--- src/rtl/lsu_pkg.sv ---
// Shared definitions for the LSU port arbiter.
//   - LSU opcodes (load, store, NOP)
//   - UART register window addresses seen on the LSU address bus
//   - arbiter FSM state encoding
package lsu_pkg;

  localparam logic [6:0]  OP_LOAD   = 7'b0000011;
  localparam logic [6:0]  OP_STORE  = 7'b0100011;
  localparam logic [6:0]  OP_NOP    = 7'b0000000;

  localparam logic [31:0] UART_TX   = 32'h0000_0400;
  localparam logic [31:0] UART_RX   = 32'h0000_0404;
  localparam logic [31:0] UART_BAUD = 32'h0000_040C;

  typedef enum logic [1:0] {
    IDLE  = 2'd0,
    ISSUE = 2'd1,
    WAIT  = 2'd2,
    RESP  = 2'd3
  } arb_state_t;

  function automatic logic is_legal_op(input logic [6:0] op);
    return (op == OP_LOAD) || (op == OP_STORE);
  endfunction

endpackage

--- src/rtl/lsu_port_arbiter_rr_pick2.sv ---
// Two-way round-robin picker (purely combinational).
//   valid0/valid1 : requests pending
//   last_grant    : 1 when port 1 was granted last, 0 when port 0 was
//   grant         : one-hot grant, bit N for port N; 0 when nothing is valid
module rr_pick2 (
  input  logic       valid0,
  input  logic       valid1,
  input  logic       last_grant,
  output logic [1:0] grant
);

  always_comb begin
    grant = 2'b00;
    if (valid0 && valid1) begin
      // Contention: the port that did not win last time goes first.
      grant = last_grant ? 2'b01 : 2'b10;
    end else if (valid0) begin
      grant = 2'b01;
    end else if (valid1) begin
      grant = 2'b10;
    end
  end

endmodule

--- src/rtl/lsu_port_arbiter.sv ---
// Arbiter/sequencer sharing one LSU port between the core (port 0) and a
// debug/DMA requester (port 1). One transaction is in flight at a time.
//   clk, rst_n                 : clock, async active-low reset
//   reqN_valid/opcode/addr/wdata, reqN_ready : request channels (valid/ready)
//   respN_valid/rdata/err      : one-cycle completion pulse per requester
//   lsu_opcode/address/data_in, lsu_get      : LSU command side
//   lsu_busy, lsu_data_out     : LSU status / load data
// TIMEOUT_CYCLES bounds the number of busy WAIT cycles (1..255).
module lsu_port_arbiter
  import lsu_pkg::*;
#(
  parameter int unsigned TIMEOUT_CYCLES = 64
) (
  input  logic        clk,
  input  logic        rst_n,
  input  logic        req0_valid,
  input  logic [6:0]  req0_opcode,
  input  logic [31:0] req0_addr,
  input  logic [31:0] req0_wdata,
  output logic        req0_ready,
  input  logic        req1_valid,
  input  logic [6:0]  req1_opcode,
  input  logic [31:0] req1_addr,
  input  logic [31:0] req1_wdata,
  output logic        req1_ready,
  output logic        resp0_valid,
  output logic [31:0] resp0_rdata,
  output logic        resp0_err,
  output logic        resp1_valid,
  output logic [31:0] resp1_rdata,
  output logic        resp1_err,
  output logic [6:0]  lsu_opcode,
  output logic [31:0] lsu_address,
  output logic [31:0] lsu_data_in,
  output logic        lsu_get,
  input  logic        lsu_busy,
  input  logic [31:0] lsu_data_out
);

  localparam logic [7:0] TIMEOUT_LIMIT = 8'(TIMEOUT_CYCLES);

  arb_state_t  state_q, state_d;
  logic [6:0]  op_q, op_d;
  logic [31:0] addr_q, addr_d;
  logic [31:0] wdata_q, wdata_d;
  logic        owner_q, owner_d;
  logic        last_q, last_d;
  logic [7:0]  cnt_q, cnt_d;
  logic [31:0] rdata_q, rdata_d;
  logic        err_q, err_d;
  logic [1:0]  grant;
  logic        active;

  rr_pick2 u_pick (
    .valid0     (req0_valid),
    .valid1     (req1_valid),
    .last_grant (last_q),
    .grant      (grant)
  );

  always_comb begin
    // NOTE: every _d starts as its _q so no path through the case leaves a
    // variable unassigned; that is what keeps this block free of latches.
    state_d = state_q;
    op_d    = op_q;
    addr_d  = addr_q;
    wdata_d = wdata_q;
    owner_d = owner_q;
    last_d  = last_q;
    cnt_d   = cnt_q;
    rdata_d = rdata_q;
    err_d   = err_q;

    unique case (state_q)
      IDLE: begin
        cnt_d = 8'd0;
        if (grant != 2'b00) begin
          owner_d = grant[1];
          op_d    = grant[1] ? req1_opcode : req0_opcode;
          addr_d  = grant[1] ? req1_addr   : req0_addr;
          wdata_d = grant[1] ? req1_wdata  : req0_wdata;
          rdata_d = 32'd0;
          // Illegal opcodes never reach the LSU; they answer straight away.
          err_d   = !is_legal_op(op_d);
          state_d = is_legal_op(op_d) ? ISSUE : RESP;
        end
      end
      ISSUE: state_d = WAIT;
      WAIT: begin
        if (!lsu_busy) begin
          if (op_q == OP_LOAD) rdata_d = lsu_data_out;
          state_d = RESP;
        end else begin
          cnt_d = cnt_q + 8'd1;
          if (cnt_d == TIMEOUT_LIMIT) begin
            err_d   = 1'b1;
            rdata_d = 32'd0;
            state_d = RESP;
          end
        end
      end
      RESP: begin
        // Remember who just finished so the other port wins the next tie.
        last_d  = owner_q;
        state_d = IDLE;
      end
      default: state_d = IDLE;
    endcase
  end

  always_ff @(posedge clk or negedge rst_n) begin
    if (!rst_n) begin
      // NOTE: the payload registers are reset as well as the FSM, so the LSU
      // command bus and response data come out of reset as clean zeros.
      state_q <= IDLE;
      op_q    <= OP_NOP;
      addr_q  <= 32'd0;
      wdata_q <= 32'd0;
      owner_q <= 1'b0;
      last_q  <= 1'b1;  // "port 1 went last" => port 0 favoured after reset
      cnt_q   <= 8'd0;
      rdata_q <= 32'd0;
      err_q   <= 1'b0;
    end else begin
      // NOTE: non-blocking assignments so every flop samples the pre-edge
      // values regardless of statement order.
      state_q <= state_d;
      op_q    <= op_d;
      addr_q  <= addr_d;
      wdata_q <= wdata_d;
      owner_q <= owner_d;
      last_q  <= last_d;
      cnt_q   <= cnt_d;
      rdata_q <= rdata_d;
      err_q   <= err_d;
    end
  end

  // The command bus only carries the latched request while it is in flight.
  assign active      = (state_q == ISSUE) || (state_q == WAIT);
  assign lsu_opcode  = active ? op_q    : OP_NOP;
  assign lsu_address = active ? addr_q  : 32'd0;
  assign lsu_data_in = active ? wdata_q : 32'd0;
  assign lsu_get     = (state_q == ISSUE);

  assign req0_ready  = (state_q == IDLE) && grant[0];
  assign req1_ready  = (state_q == IDLE) && grant[1];

  assign resp0_valid = (state_q == RESP) && !owner_q;
  assign resp1_valid = (state_q == RESP) &&  owner_q;
  assign resp0_rdata = resp0_valid ? rdata_q : 32'd0;
  assign resp1_rdata = resp1_valid ? rdata_q : 32'd0;
  assign resp0_err   = resp0_valid && err_q;
  assign resp1_err   = resp1_valid && err_q;

endmodule

--- config.mk ---
export PLATFORM = asap7
export DESIGN_NAME = lsu_port_arbiter
export DESIGN_NICKNAME = d
export VERILOG_FILES = /design/src/rtl/lsu_pkg.sv /design/src/rtl/lsu_port_arbiter_rr_pick2.sv /design/src/rtl/lsu_port_arbiter.sv
export SDC_FILE = /design/constraint.sdc
export NUM_CORES = 1
export LEC_CHECK = 0
export ABC_AREA = 1
export BUFFER_PORTS_ARGS = -buffer_cell BUFx2_ASAP7_75t_R
export CAP_MARGIN = 20
export CORE_ASPECT_RATIO = 0.75
export CORE_UTILIZATION = 50
export CORNER = TC
export CTS_CLUSTER_DIAMETER = 50
export DETAILED_ROUTE_END_ITERATION = 8
export PLACE_DENSITY = 0.88
export SLEW_MARGIN = 20
export SYNTH_ARGS = -nofsm -noshare
export SYNTH_HDL_FRONTEND = slang
export SYNTH_SLANG_ARGS = --single-unit
--- constraint.sdc ---
# times in ps, capacitances in fF
create_clock -name clk -period 370 [get_ports clk]
set_clock_uncertainty 20 [all_clocks]
set_input_delay 37 -clock clk [delete_from_list [all_inputs] [get_ports clk]]
set_output_delay 37 -clock clk [all_outputs]
set_load 1 [all_outputs]
# After elaboration in Yosys (flattened, before gate mapping)
# Cells that the tools add are included.
# op_classes
n_reduce_logical	19
n_addsub	1
muxes	28
n_eq_ne	12
# ops
operator	count
$mux W32	10
$pmux W32 S2	1
$mux W2	8
$pmux W8 S2	1
$eq A7 B2 Y1 const B	2
$mux W7	2
$add A8 B1 Y8 const B	1
$eq A8 B7 Y1 const B	1
$mux W8	1
$pmux W2 S4	1
$reduce_and A4 Y1	2
$eq A7 B6 Y1 const B	1
$logic_and A1 B1 Y1	7
$ne A2 B2 Y1 const B	3
$ne A3 B3 Y1 const B	2
$reduce_and A2 Y1	3
$eq A2 B2 Y1 const B	2
$reduce_bool A2 Y1	2
$mux W1	3
$eq A2 B1 Y1 const B	1
$logic_not A1 Y1	2
$logic_not A2 Y1	1
$logic_or A1 B1 Y1	2
$pmux W1 S2	1
# word_totals
register_bits	116
out_inout_bits	142
wordCells	69
input_bits	179

# Longest topological paths before layout
# Gate-level depths: netlist (run 1).
# logic_depth
depth_word	9
depth_mapped	9
ltp_nobuf	8

# Hierarchy
# From an unflattened synthesis (run 1), not the netlist that was laid out.
# unflattened
hier_cells	853
area_unflattened_um2	113.957
# modules_own_cells
mod	area_each_um2	seq_area_each_um2	instances	cells_each
lsu_port_arbiter	113.549	43.973	1	848
rr_pick2	0.408	0.000	1	5

# Worst setup path before layout (run 1)
# Ideal clock, no wire load.
# synth_timing
path_type	reg2reg
start	register state_q[0]
end	register rdata_q[10]
path_stages_with_launch	9
arrival_time_ps	265.6
setup_slack_ps	60.3
setup_ps	24.2
required_ps	325.8
n_path_buf	2
period_less_slack_ps	309.7
path_cell_list	DFFASRHQNx1 NAND2x2 INVx4 NAND2x2 OAI21x1 OR2x2 BUFx6f BUFx12f OAI21x1
# synth_between
elab_chain_cells	3
elab_cells_between_ends	8
cone_classes	eq/ne: 4; mux: 1; reduce/logical: 3
# synth_rtl
item	line	rtl
start: declaration	lsu_port_arbiter.sv:42	arb_state_t state_q, state_d;
start signal: assignment	lsu_port_arbiter.sv:127	state_q <= state_d;
$eq A2 B2 Y1 or $logic_not A2 Y1 (tied branches)	lsu_port_arbiter.sv:74	unique case (state_q)
$ne A3 B3 Y1 (no source line), or another cell as far along	-	
$reduce_and A4 Y1 (no source line)	-	
end signal: assignment	lsu_port_arbiter.sv:134	rdata_q <= rdata_d;
end: declaration	lsu_port_arbiter.sv:49	logic [31:0] rdata_q, rdata_d;
# Parallel ways exist; a longest one is shown, timed or not.
# A chain may end at the register's enable or synchronous reset.

# Final worst setup path (run 1)
# layout_timing
start	register state_q[0]
end	output port resp0_rdata[17]
# layout_between
elab_chain_cells	3
# layout_rtl
item	line	rtl
$eq A2 B2 Y1	lsu_port_arbiter.sv:149	assign resp0_valid = (state_q == RESP) && !owner_q;
$logic_and A1 B1 Y1	lsu_port_arbiter.sv:149	
$mux W32	lsu_port_arbiter.sv:151	assign resp0_rdata = resp0_valid ? rdata_q : 32'd0;
end: declaration	lsu_port_arbiter.sv:27	output logic [31:0] resp0_rdata,
# No other way between the ends.

==> results of run 1 <==
cell usage after synthesis:
cell type	number
OR4x1	1
INVx4	1
NAND2x2	2
AND3x1	73
NAND3x1	1
AOI221x1	1
OAI21x1	68
DFFASRHQNx1	116
OR2x2	4
BUFx2	56
OA22x2	1
TIEHIx1	1
BUFx6f	2
AND2x2	9
BUFx12f	3
NOR2x2	1
NAND2x1	54
AO21x2	1
INVx2	2
INVx1	118
AOI21x1	6
AO21x1	137
BUFx3	2
OA21x2	68
OA211x2	1
OR3x1	3
NOR3x1	1
NOR2x1	90
per-stage QoR:
step | cells | utilization | power [mW] | setup TNS [ps] | hold WS [ps]
final | 1678 | 0.823 | 2.90 | -213 | 1.33
after CTS | 1611 | 0.782 | 2.61 | 0 | -28.4
after global routing | 1678 | 0.823 | 2.98 | -787 | -0.489
after global placement | 1305 | 0.654 | 2.05 | 0 | 36.6
after detailed placement | 1305 | 0.654 | 2.07 | 0 | 36.7
after floorplan | 938 | - | 1.74 | 0 | -9.67
state kept, by name, summed over array words and instances (netlist names):
| name | count |
|---|---|
| op_q | 7 |
| err_q | 1 |
| addr_q | 32 |
| rdata_q | 32 |
| cnt_q | 8 |
| owner_q | 1 |
| last_q | 1 |
| wdata_q | 32 |
| state_q | 2 |
what timing repair did:
action	4_1_cts	5_1_grt
hold buffers	271	45
endpoints found under the hold margin	145	19
cloned	1	3
endpoints found under the setup margin	99	108
setup buffers	2	19
pin swaps	0	2
resized for setup	6	54
area by class of cell:
class / instances / area share
clock inverter: 10 / 0.00500
inverter: 121 / 0.0325
sequential: 116 / 0.264
tie: 116 / 0.0305
timing repair buffer: 681 / 0.317
multi-input combinational: 522 / 0.309
tap: 90 / 0.0158
clock buffer: 22 / 0.0260
cells by family after synthesis:
| family | after synthesis |
|---|---|
| AOI/OAI and AO/OA | 283 |
| other | 1 |
| DFF | 116 |
| buffers and inverters | 184 |
| and+or+nand+nor | 239 |
power by group:
part           internal, mW  switching (mW)  total, mW  leakage [nW]
clock network         0.252           0.169      0.421          7.38
registers             0.614           0.139      0.752          20.0
logic                 0.832           0.893       1.72           111
layer usage:
| metal | GRT usage | share of wire | up-vias |
|---|---|---|---|
| M1 | - | - | 4050 |
| M2 | 0.299 | 0.28 | 5880 |
| M3 | 0.284 | 0.50 | 1198 |
| M4 | 0.0589 | 0.15 | 255 |
| M5 | 0.0627 | 0.068 | 2 |
| M6 | 0 | 0 | 0 |
| M7 | 0 | 0 | - |
worst min-delay path, delay by kind of cell:
kind	cells	cell delay [ps]
buffers and inverters	5	96
final timing paths:
check / start / to / depth (start not counted)
setup / recovery: state_q[0] / resp0_rdata[17] / 5
hold / removal: rst_n / rdata_q[27] / 5
setup reg to reg: state_q[0] / wdata_q[15] / 10
hold reg to reg: op_q[1] / op_q[1] / 1
max in group asynchronous: rst_n / last_q / 5
min in group clk: lsu_busy / cnt_q[0] / 4
==> results_dict.tcl, run 1 <==
set metrics [dict create \
    outcome "complete, but fails checks" \
    violations "negative setup slack" \
    synthAdderAreaFrac 0 \
    stdcell_area_um2 166 \
    maxSlewViolCount 0 \
    design.die.area_um2 270 \
    via_per_inst 6.78 \
    relSlewSlack 0.356 \
    cp_top_family "buffers and inverters" \
    critPathBufInv 3 \
    finalCritPeriodShare 1.03 \
    drc 0 \
    ant_nets 0 \
    fp-row-count 45 \
    syn-cell-area_um2 104 \
    initialDrtViolationCount 285 \
    layout-drive-gt1-share 0.528 \
    netlist_instances 823 \
    grt_max_degree 73 \
    initial_core_util 0.515 \
    grtUsageTotal 0.143 \
    synthXorXnorAreaFrac 0 \
    hp-class "in2async" \
    wl_mm 3.61 \
    synth_cell_types 28 \
    cts_max_level 4 \
    synth.top_cell.area_share 0.422 \
    vias 11400 \
    finalHoldViolations 0 \
    area_growth_pct 59.7 \
    multiInputGateArea_um2 51.4 \
    dr_wl_m4_um 549 \
    die_x_um 18.7 \
    io_buffers 320 \
    arrival_ps 326 \
    max_cap_violations 0 \
    clock_sinks 116 \
    fin_nets 1754 \
    num-fill-cells 764 \
    regToRegSetupSlack_ps 10 \
    synth_compound_area_frac 0.270 \
    core_area_um2 202 \
    wl_m3_mm 1.80 \
    worstPathRequired_ps 313 \
    clk_latency_ps 83 \
    place_congestion 0.582 \
    grt_pass1_vias 10100 \
    synthSimpleGateAreaFrac 0.204 \
    crit_chain "BUFx3, NOR2x1, BUFx10, AND3x1, BUFx2" \
    antenna-diode-count 0 \
    synth_top_cell_by_area "DFFASRHQNx1" \
    yosysSeqAreaShare 0.422 \
    power.leakage_nw 138 \
    final_common_cell "BUFx2" \
    grt_first_pass_wirelength_mm 4.98 \
    wl_m2_mm 1.01 \
    layout_min_cycle_time_ps 383 \
    tightest_slew_ps 206 \
    die_h_um 14.5 \
    seq_area_um2 44.0 \
    vdd_drop_max_mv 10.6 \
    fmax_ghz 2.61 \
    rsz0062_at_grt "true" \
    cp-start-kind "flip-flop" \
    fin_ws_ps -12.5 \
    first_pass_iters 4 \
    dp_slack_ps 41.4 \
    ys_ff_latch 116 \
    synth_comb_area_leader "compound AO/OA/AOI/OAI gates" \
    cts-root-buf "BUFx4" \
    path_clk_slew_ps 15 \
    dpl.hpwl_mm 2.04 \
    final_cell_mix "BUFx2, AO21x1, INVx1" \
    clock_path_buffers 2 \
    syn_area_per_cell_um2 0.126 \
    cp_slowest_stage_delay_ps 63 \
    p_per_area_nw_per_um2 17400 \
    wire_per_inst_um 2.15 \
    path_max_fanout 70 \
    cts_tree "done" \
    ys_warn_count 1 \
    io_pins 321 \
    dpl_cell_area_um2 132 \
    synth_area_leaders "DFFASRHQNx1, AO21x1, OAI21x1" \
    finalSetupViolations 31 \
    slowest_stage "DFFASRHQNx1" \
    cts_buffers 17 \
    cp-end-kind "output pin" \
    worstSetupPathType "reg2out" \
    grt_overflow 0 \
]
Power figures use the tool's default switching activity.
==> run 2: changes to the inputs <==
- BUFFER_PORTS_ARGS: -buffer_cell BUFx2_ASAP7_75t_R -> -buffer_cell BUFx4_ASAP7_75t_R
- CORE_UTILIZATION: 50 -> 51
- PLACE_DENSITY: 0.88 -> 0.89
- SLEW_MARGIN: 20 -> unset
==> results_dict.tcl, run 2 (same netlist as run 1, synthesis figures left out) <==
set metrics [dict create \
    outcome "complete, but fails checks" \
    violations "negative setup slack" \
    final_cell_mix "BUFx4, BUFx2, AO21x1" \
    cp-start-kind "flip-flop" \
    path_max_fanout 35 \
    ff2ff_path_depth 10 \
    layout_min_cycle_time_ps 375 \
    drc 0 \
    layout-drive-gt1-share 0.503 \
    core_area_um2 200 \
    stdcell_area_um2 172 \
    wire_per_inst_um 2.16 \
    grt_first_pass_wirelength_mm 5.17 \
    finalSetupViolations 7 \
    first_pass_iters 3 \
    cts_buffers 17 \
    r2r_end "wdata_q[6]" \
    place_congestion 0.572 \
    clkPwrFrac 0.150 \
    rsz0062_at_grt "true" \
    clock_path_buffers 2 \
    via_per_inst 6.79 \
    post-route-util 0.860 \
    relSlewSlack 0.355 \
    dpl_cell_area_um2 142 \
    cts_tree "done" \
    worstPathRequired_ps 313 \
    power_frac_comb 0.596 \
    path_clk_slew_ps 14 \
    hold_depth 6 \
    cts-root-buf "BUFx4" \
    clock_sinks 116 \
    max_cap_violations 0 \
    fp-row-count 45 \
    power.leakage_nw 155 \
    die_x_um 18.5 \
    wl_mm 3.59 \
    grtUsageTotal 0.151 \
    worstSetupPathType "reg2out" \
    antenna-diode-count 0 \
    finalCritPeriodShare 1.01 \
    tightest_slew_ps 206 \
    p_int_mw 1.77 \
    design.die.area_um2 266 \
    finalHoldViolations 0 \
    fin_nets 1741 \
    io_buffers 320 \
    clk_latency_ps 83 \
    vdd_drop_max_mv 8.63 \
    worst_hold_path.endpoint "op_q[1]" \
    fin_ws_ps -4.62 \
    grt_overflow 0 \
    seq_power_share 0.254 \
    io_pins 321 \
    p_sw_mw 1.12 \
    grt_max_degree 73 \
    worstHoldStart "req0_opcode[1]" \
    grt_pass1_vias 10100 \
    top_regs "addr_q (32), rdata_q (32), wdata_q (32)" \
    ant_nets 0 \
    die_h_um 14.4 \
    maxSlewViolCount 0 \
    p_per_area_nw_per_um2 16800 \
    switching_share 0.388 \
    hp-class "in2reg" \
    final_common_cell "BUFx4" \
    initial_core_util 0.520 \
    cp-end-kind "output pin" \
    r2r-start "state_q[0]" \
    cts_max_level 4 \
    fmax_ghz 2.67 \
    regToRegSetupSlack_ps 9 \
    area_growth_pct 65.4 \
    initialDrtViolationCount 294 \
    dpl.hpwl_mm 2.08 \
    vias 11300 \
    arrival_ps 318 \
]
## run 2: repair_timing
action                     CTS  global route
pin swaps                    1            22
hold buffers               269            41
setup endpoints to repair  115           140
gates resized for setup     16             9
hold endpoints to repair   145            20
setup buffers                2             8
cloned                       2             3
## run 2: stage by stage
stage	hold slack [ps]	worst slack (ps)	instances	setup TNS, ps	total power, mW
CTS	-21.6	-0.248	1611	-0.248	2.76
global placement	39.6	47.1	1308	0	2.17
global route	0.901	-13.1	1663	-552	2.97
finish	3.31	-4.62	1663	-10.4	2.89
floorplan	-9.67	60.3	938	0	1.74
detailed placement	39.7	37.6	1308	0	2.20
## run 2: layout make-up
class	instances	area [µm²]
Fill cell	695	28.0
Tie cell	116	5.07
Tap cell	90	2.62
Clock inverter	5	0.394
Clock buffer	25	4.87
Multi-Input combinational cell	522	49.5
Inverter	121	5.37
Sequential cell	116	44.0
Timing Repair Buffer	668	60.3
## run 2: critical path, stage by stage, from the launching register on
cell and delay [ps]:
DFFASRHQNx1 72, BUFx3 31, NOR2x1 22, BUFx12 35, AND3x1 35, BUFx4 26
## run 2: how the worst max path moves through the flow
stage               cells past startpoint       start  slack [ps]              end
global route                            5  state_q[0]         -13  resp1_rdata[15]
global placement                        7  state_q[0]          47       rdata_q[3]
CTS                                     6  state_q[1]        -0.2    lsu_opcode[2]
finish                                  5  state_q[0]          -5  resp1_rdata[15]
detailed placement                      7  state_q[0]          38       rdata_q[3]
floorplan                               8  state_q[0]          60      rdata_q[10]
## run 2: power by group through the flow
stage | logic, mW | registers (mW) | clock network, mW
after detailed placement | 1.46 | 0.736 | 0
after CTS | 1.60 | 0.726 | 0.432
after global placement | 1.44 | 0.734 | 0
after floorplan | 1.02 | 0.725 | 0
final | 1.72 | 0.733 | 0.433
after global routing | 1.78 | 0.740 | 0.446
## run 2: layer usage
layer,up-vias,track usage,wire (µm)
M1,4022,-,-
M2,5782,0.313,978
M3,1241,0.297,1800
M4,250,0.0635,583
M5,0,0.0698,232
M6,0,0,0
M7,-,0,0
==> run 3: changes to the inputs <==
- CORE_UTILIZATION: 51 -> 50
- PLACE_DENSITY: 0.89 -> 0.88
==> results_dict.tcl, run 3 (same netlist as run 1, synthesis figures left out) <==
set metrics [dict create \
    cp-start-kind "flip-flop" \
    initialDrtViolationCount 267 \
    grt_first_pass_wirelength_mm 5.08 \
    grtUsageTotal 0.147 \
    ff2ff_path_depth 9 \
    layout-drive-gt1-share 0.517 \
    cts-root-buf "BUFx4" \
    finalCritPeriodShare 1.01 \
    dr_wl_m4_um 609 \
    power.leakage_nw 158 \
    path_clk_slew_ps 15 \
    r2r-start "state_q[0]" \
    core_area_um2 202 \
    first_pass_iters 4 \
    worstSetupPathType "reg2out" \
    p_per_area_nw_per_um2 17200 \
    fp-row-count 45 \
    wl_mm 3.81 \
    max_cap_violations 0 \
    fin_hold_ws_ps 3.71 \
    finalHoldViolations 0 \
    wire_per_inst_um 2.29 \
    place_congestion 0.566 \
    via_per_inst 6.77 \
    design.die.area_um2 270 \
    path_max_fanout 18 \
    multiInputGateArea_um2 50.9 \
    finalSetupViolations 19 \
    io_buffers 320 \
    cts_buffers 17 \
    clock_path_buffers 2 \
    antenna-diode-count 0 \
    area_growth_pct 67.9 \
    final_common_cell "BUFx2" \
    maxSlewViolCount 0 \
    worstPathRequired_ps 313 \
    clk_latency_ps 82 \
    dpl.hpwl_mm 2.12 \
    cts_max_level 4 \
    tns_ps -44.6 \
    vdd_drop_max_mv 9.92 \
    num-fill-cells 751 \
    tightest_slew_ps 243 \
    grt_max_degree 73 \
    dp_cells 1304 \
    die_h_um 14.5 \
    outcome "complete, but fails checks" \
    clock_sinks 116 \
    violations "negative setup slack" \
    drc 0 \
    die_x_um 18.7 \
    rsz0062_at_grt "true" \
    initial_core_util 0.515 \
    io_pins 321 \
    layout_min_cycle_time_ps 375 \
    cts_tree "done" \
    stdcell_count 1662 \
    regToRegSetupSlack_ps 8 \
    dpl_cell_area_um2 142 \
    total_power_mw 3.01 \
    r2r_end "wdata_q[12]" \
    arrival_ps 318 \
    wl_m3_mm 1.91 \
    wl_m2_mm 1.06 \
    cp-end-kind "output pin" \
    vias 11300 \
    seq_area_um2 44.0 \
    fin_nets 1740 \
    hp-class "in2async" \
    final_cell_mix "BUFx2, BUFx4, AO21x1" \
    grt_pass1_vias 9982 \
    stdcell_area_um2 175 \
    relSlewSlack 0.240 \
    fmax_ghz 2.67 \
    top_regs "addr_q (32), rdata_q (32), wdata_q (32)" \
    fin_ws_ps -4.59 \
    grt_overflow 0 \
    ant_nets 0 \
]
==> run 3: changes by cell type in the layout (fill, tap and decap cells not counted), sizes merged <==
cell  before  now
BUF      693  690
INV      126  128
==> run 3: worst max path at each step <==
stage	start	to	cells after the start
floorplan	state_q[0]	rdata_q[10]	8
global placement	state_q[1]	lsu_data_in[10]	6
detailed placement	state_q[0]	wdata_q[29]	7
CTS	state_q[0]	resp0_rdata[16]	5
global route	state_q[0]	lsu_address[28]	7
finish	state_q[0]	lsu_address[28]	7
==> run 3: routing by layer <==
layer	global-route usage	share of wire	up-vias
M1	-	-	4020
M3	0.294	0.50	1191
M2	0.310	0.28	5809
M6	0	0	0
M5	0.0598	0.060	0
M7	0	0	-
M4	0.0607	0.16	235
==> run 3: cell type report <==
cell class / instances / share of cell area
repair buffers: 667 / 0.354
multi-input cells: 522 / 0.291
flip-flops and latches: 116 / 0.252
inverters: 121 / 0.0307
tie cells: 116 / 0.0290
clock buffers: 23 / 0.0252
well taps: 90 / 0.0150
clock inverters: 7 / 0.00309
==> run 3: power breakdown <==
group	internal [mW]	total, mW	switching [mW]
combinational	0.951	1.85	0.899
clock	0.250	0.412	0.161
sequential	0.614	0.752	0.138
total	1.81	3.01	1.20
==> run 3: critical path, cell delays in order (launching register included) <==
cell and delay, ps:
DFFASRHQNx1 77, INVx2 21, NOR2x2 18, NOR2x2 20, BUFx6f 24, BUFx16f 25, NOR2x1 14, BUFx4 28
==> run 3: stage by stage <==
step                setup slack [ps]  utilization
floorplan                       60.3            -
global placement                52.0        0.701
detailed placement              47.8        0.701
CTS                         -0.00716        0.828
global route                   -13.2        0.865
finish                         -4.59        0.865
==> run 3: what timing repair did <==
| item | 4_1_cts | 5_1_grt |
|---|---|---|
| gates resized for setup | 6 | 86 |
| gates cloned | 1 | 7 |
| setup buffers | 4 | 11 |
| setup endpoints to repair | 123 | 130 |
| hold buffers | 270 | 36 |
| pin swaps | 0 | 28 |
| endpoints found under the hold margin | 155 | 19 |
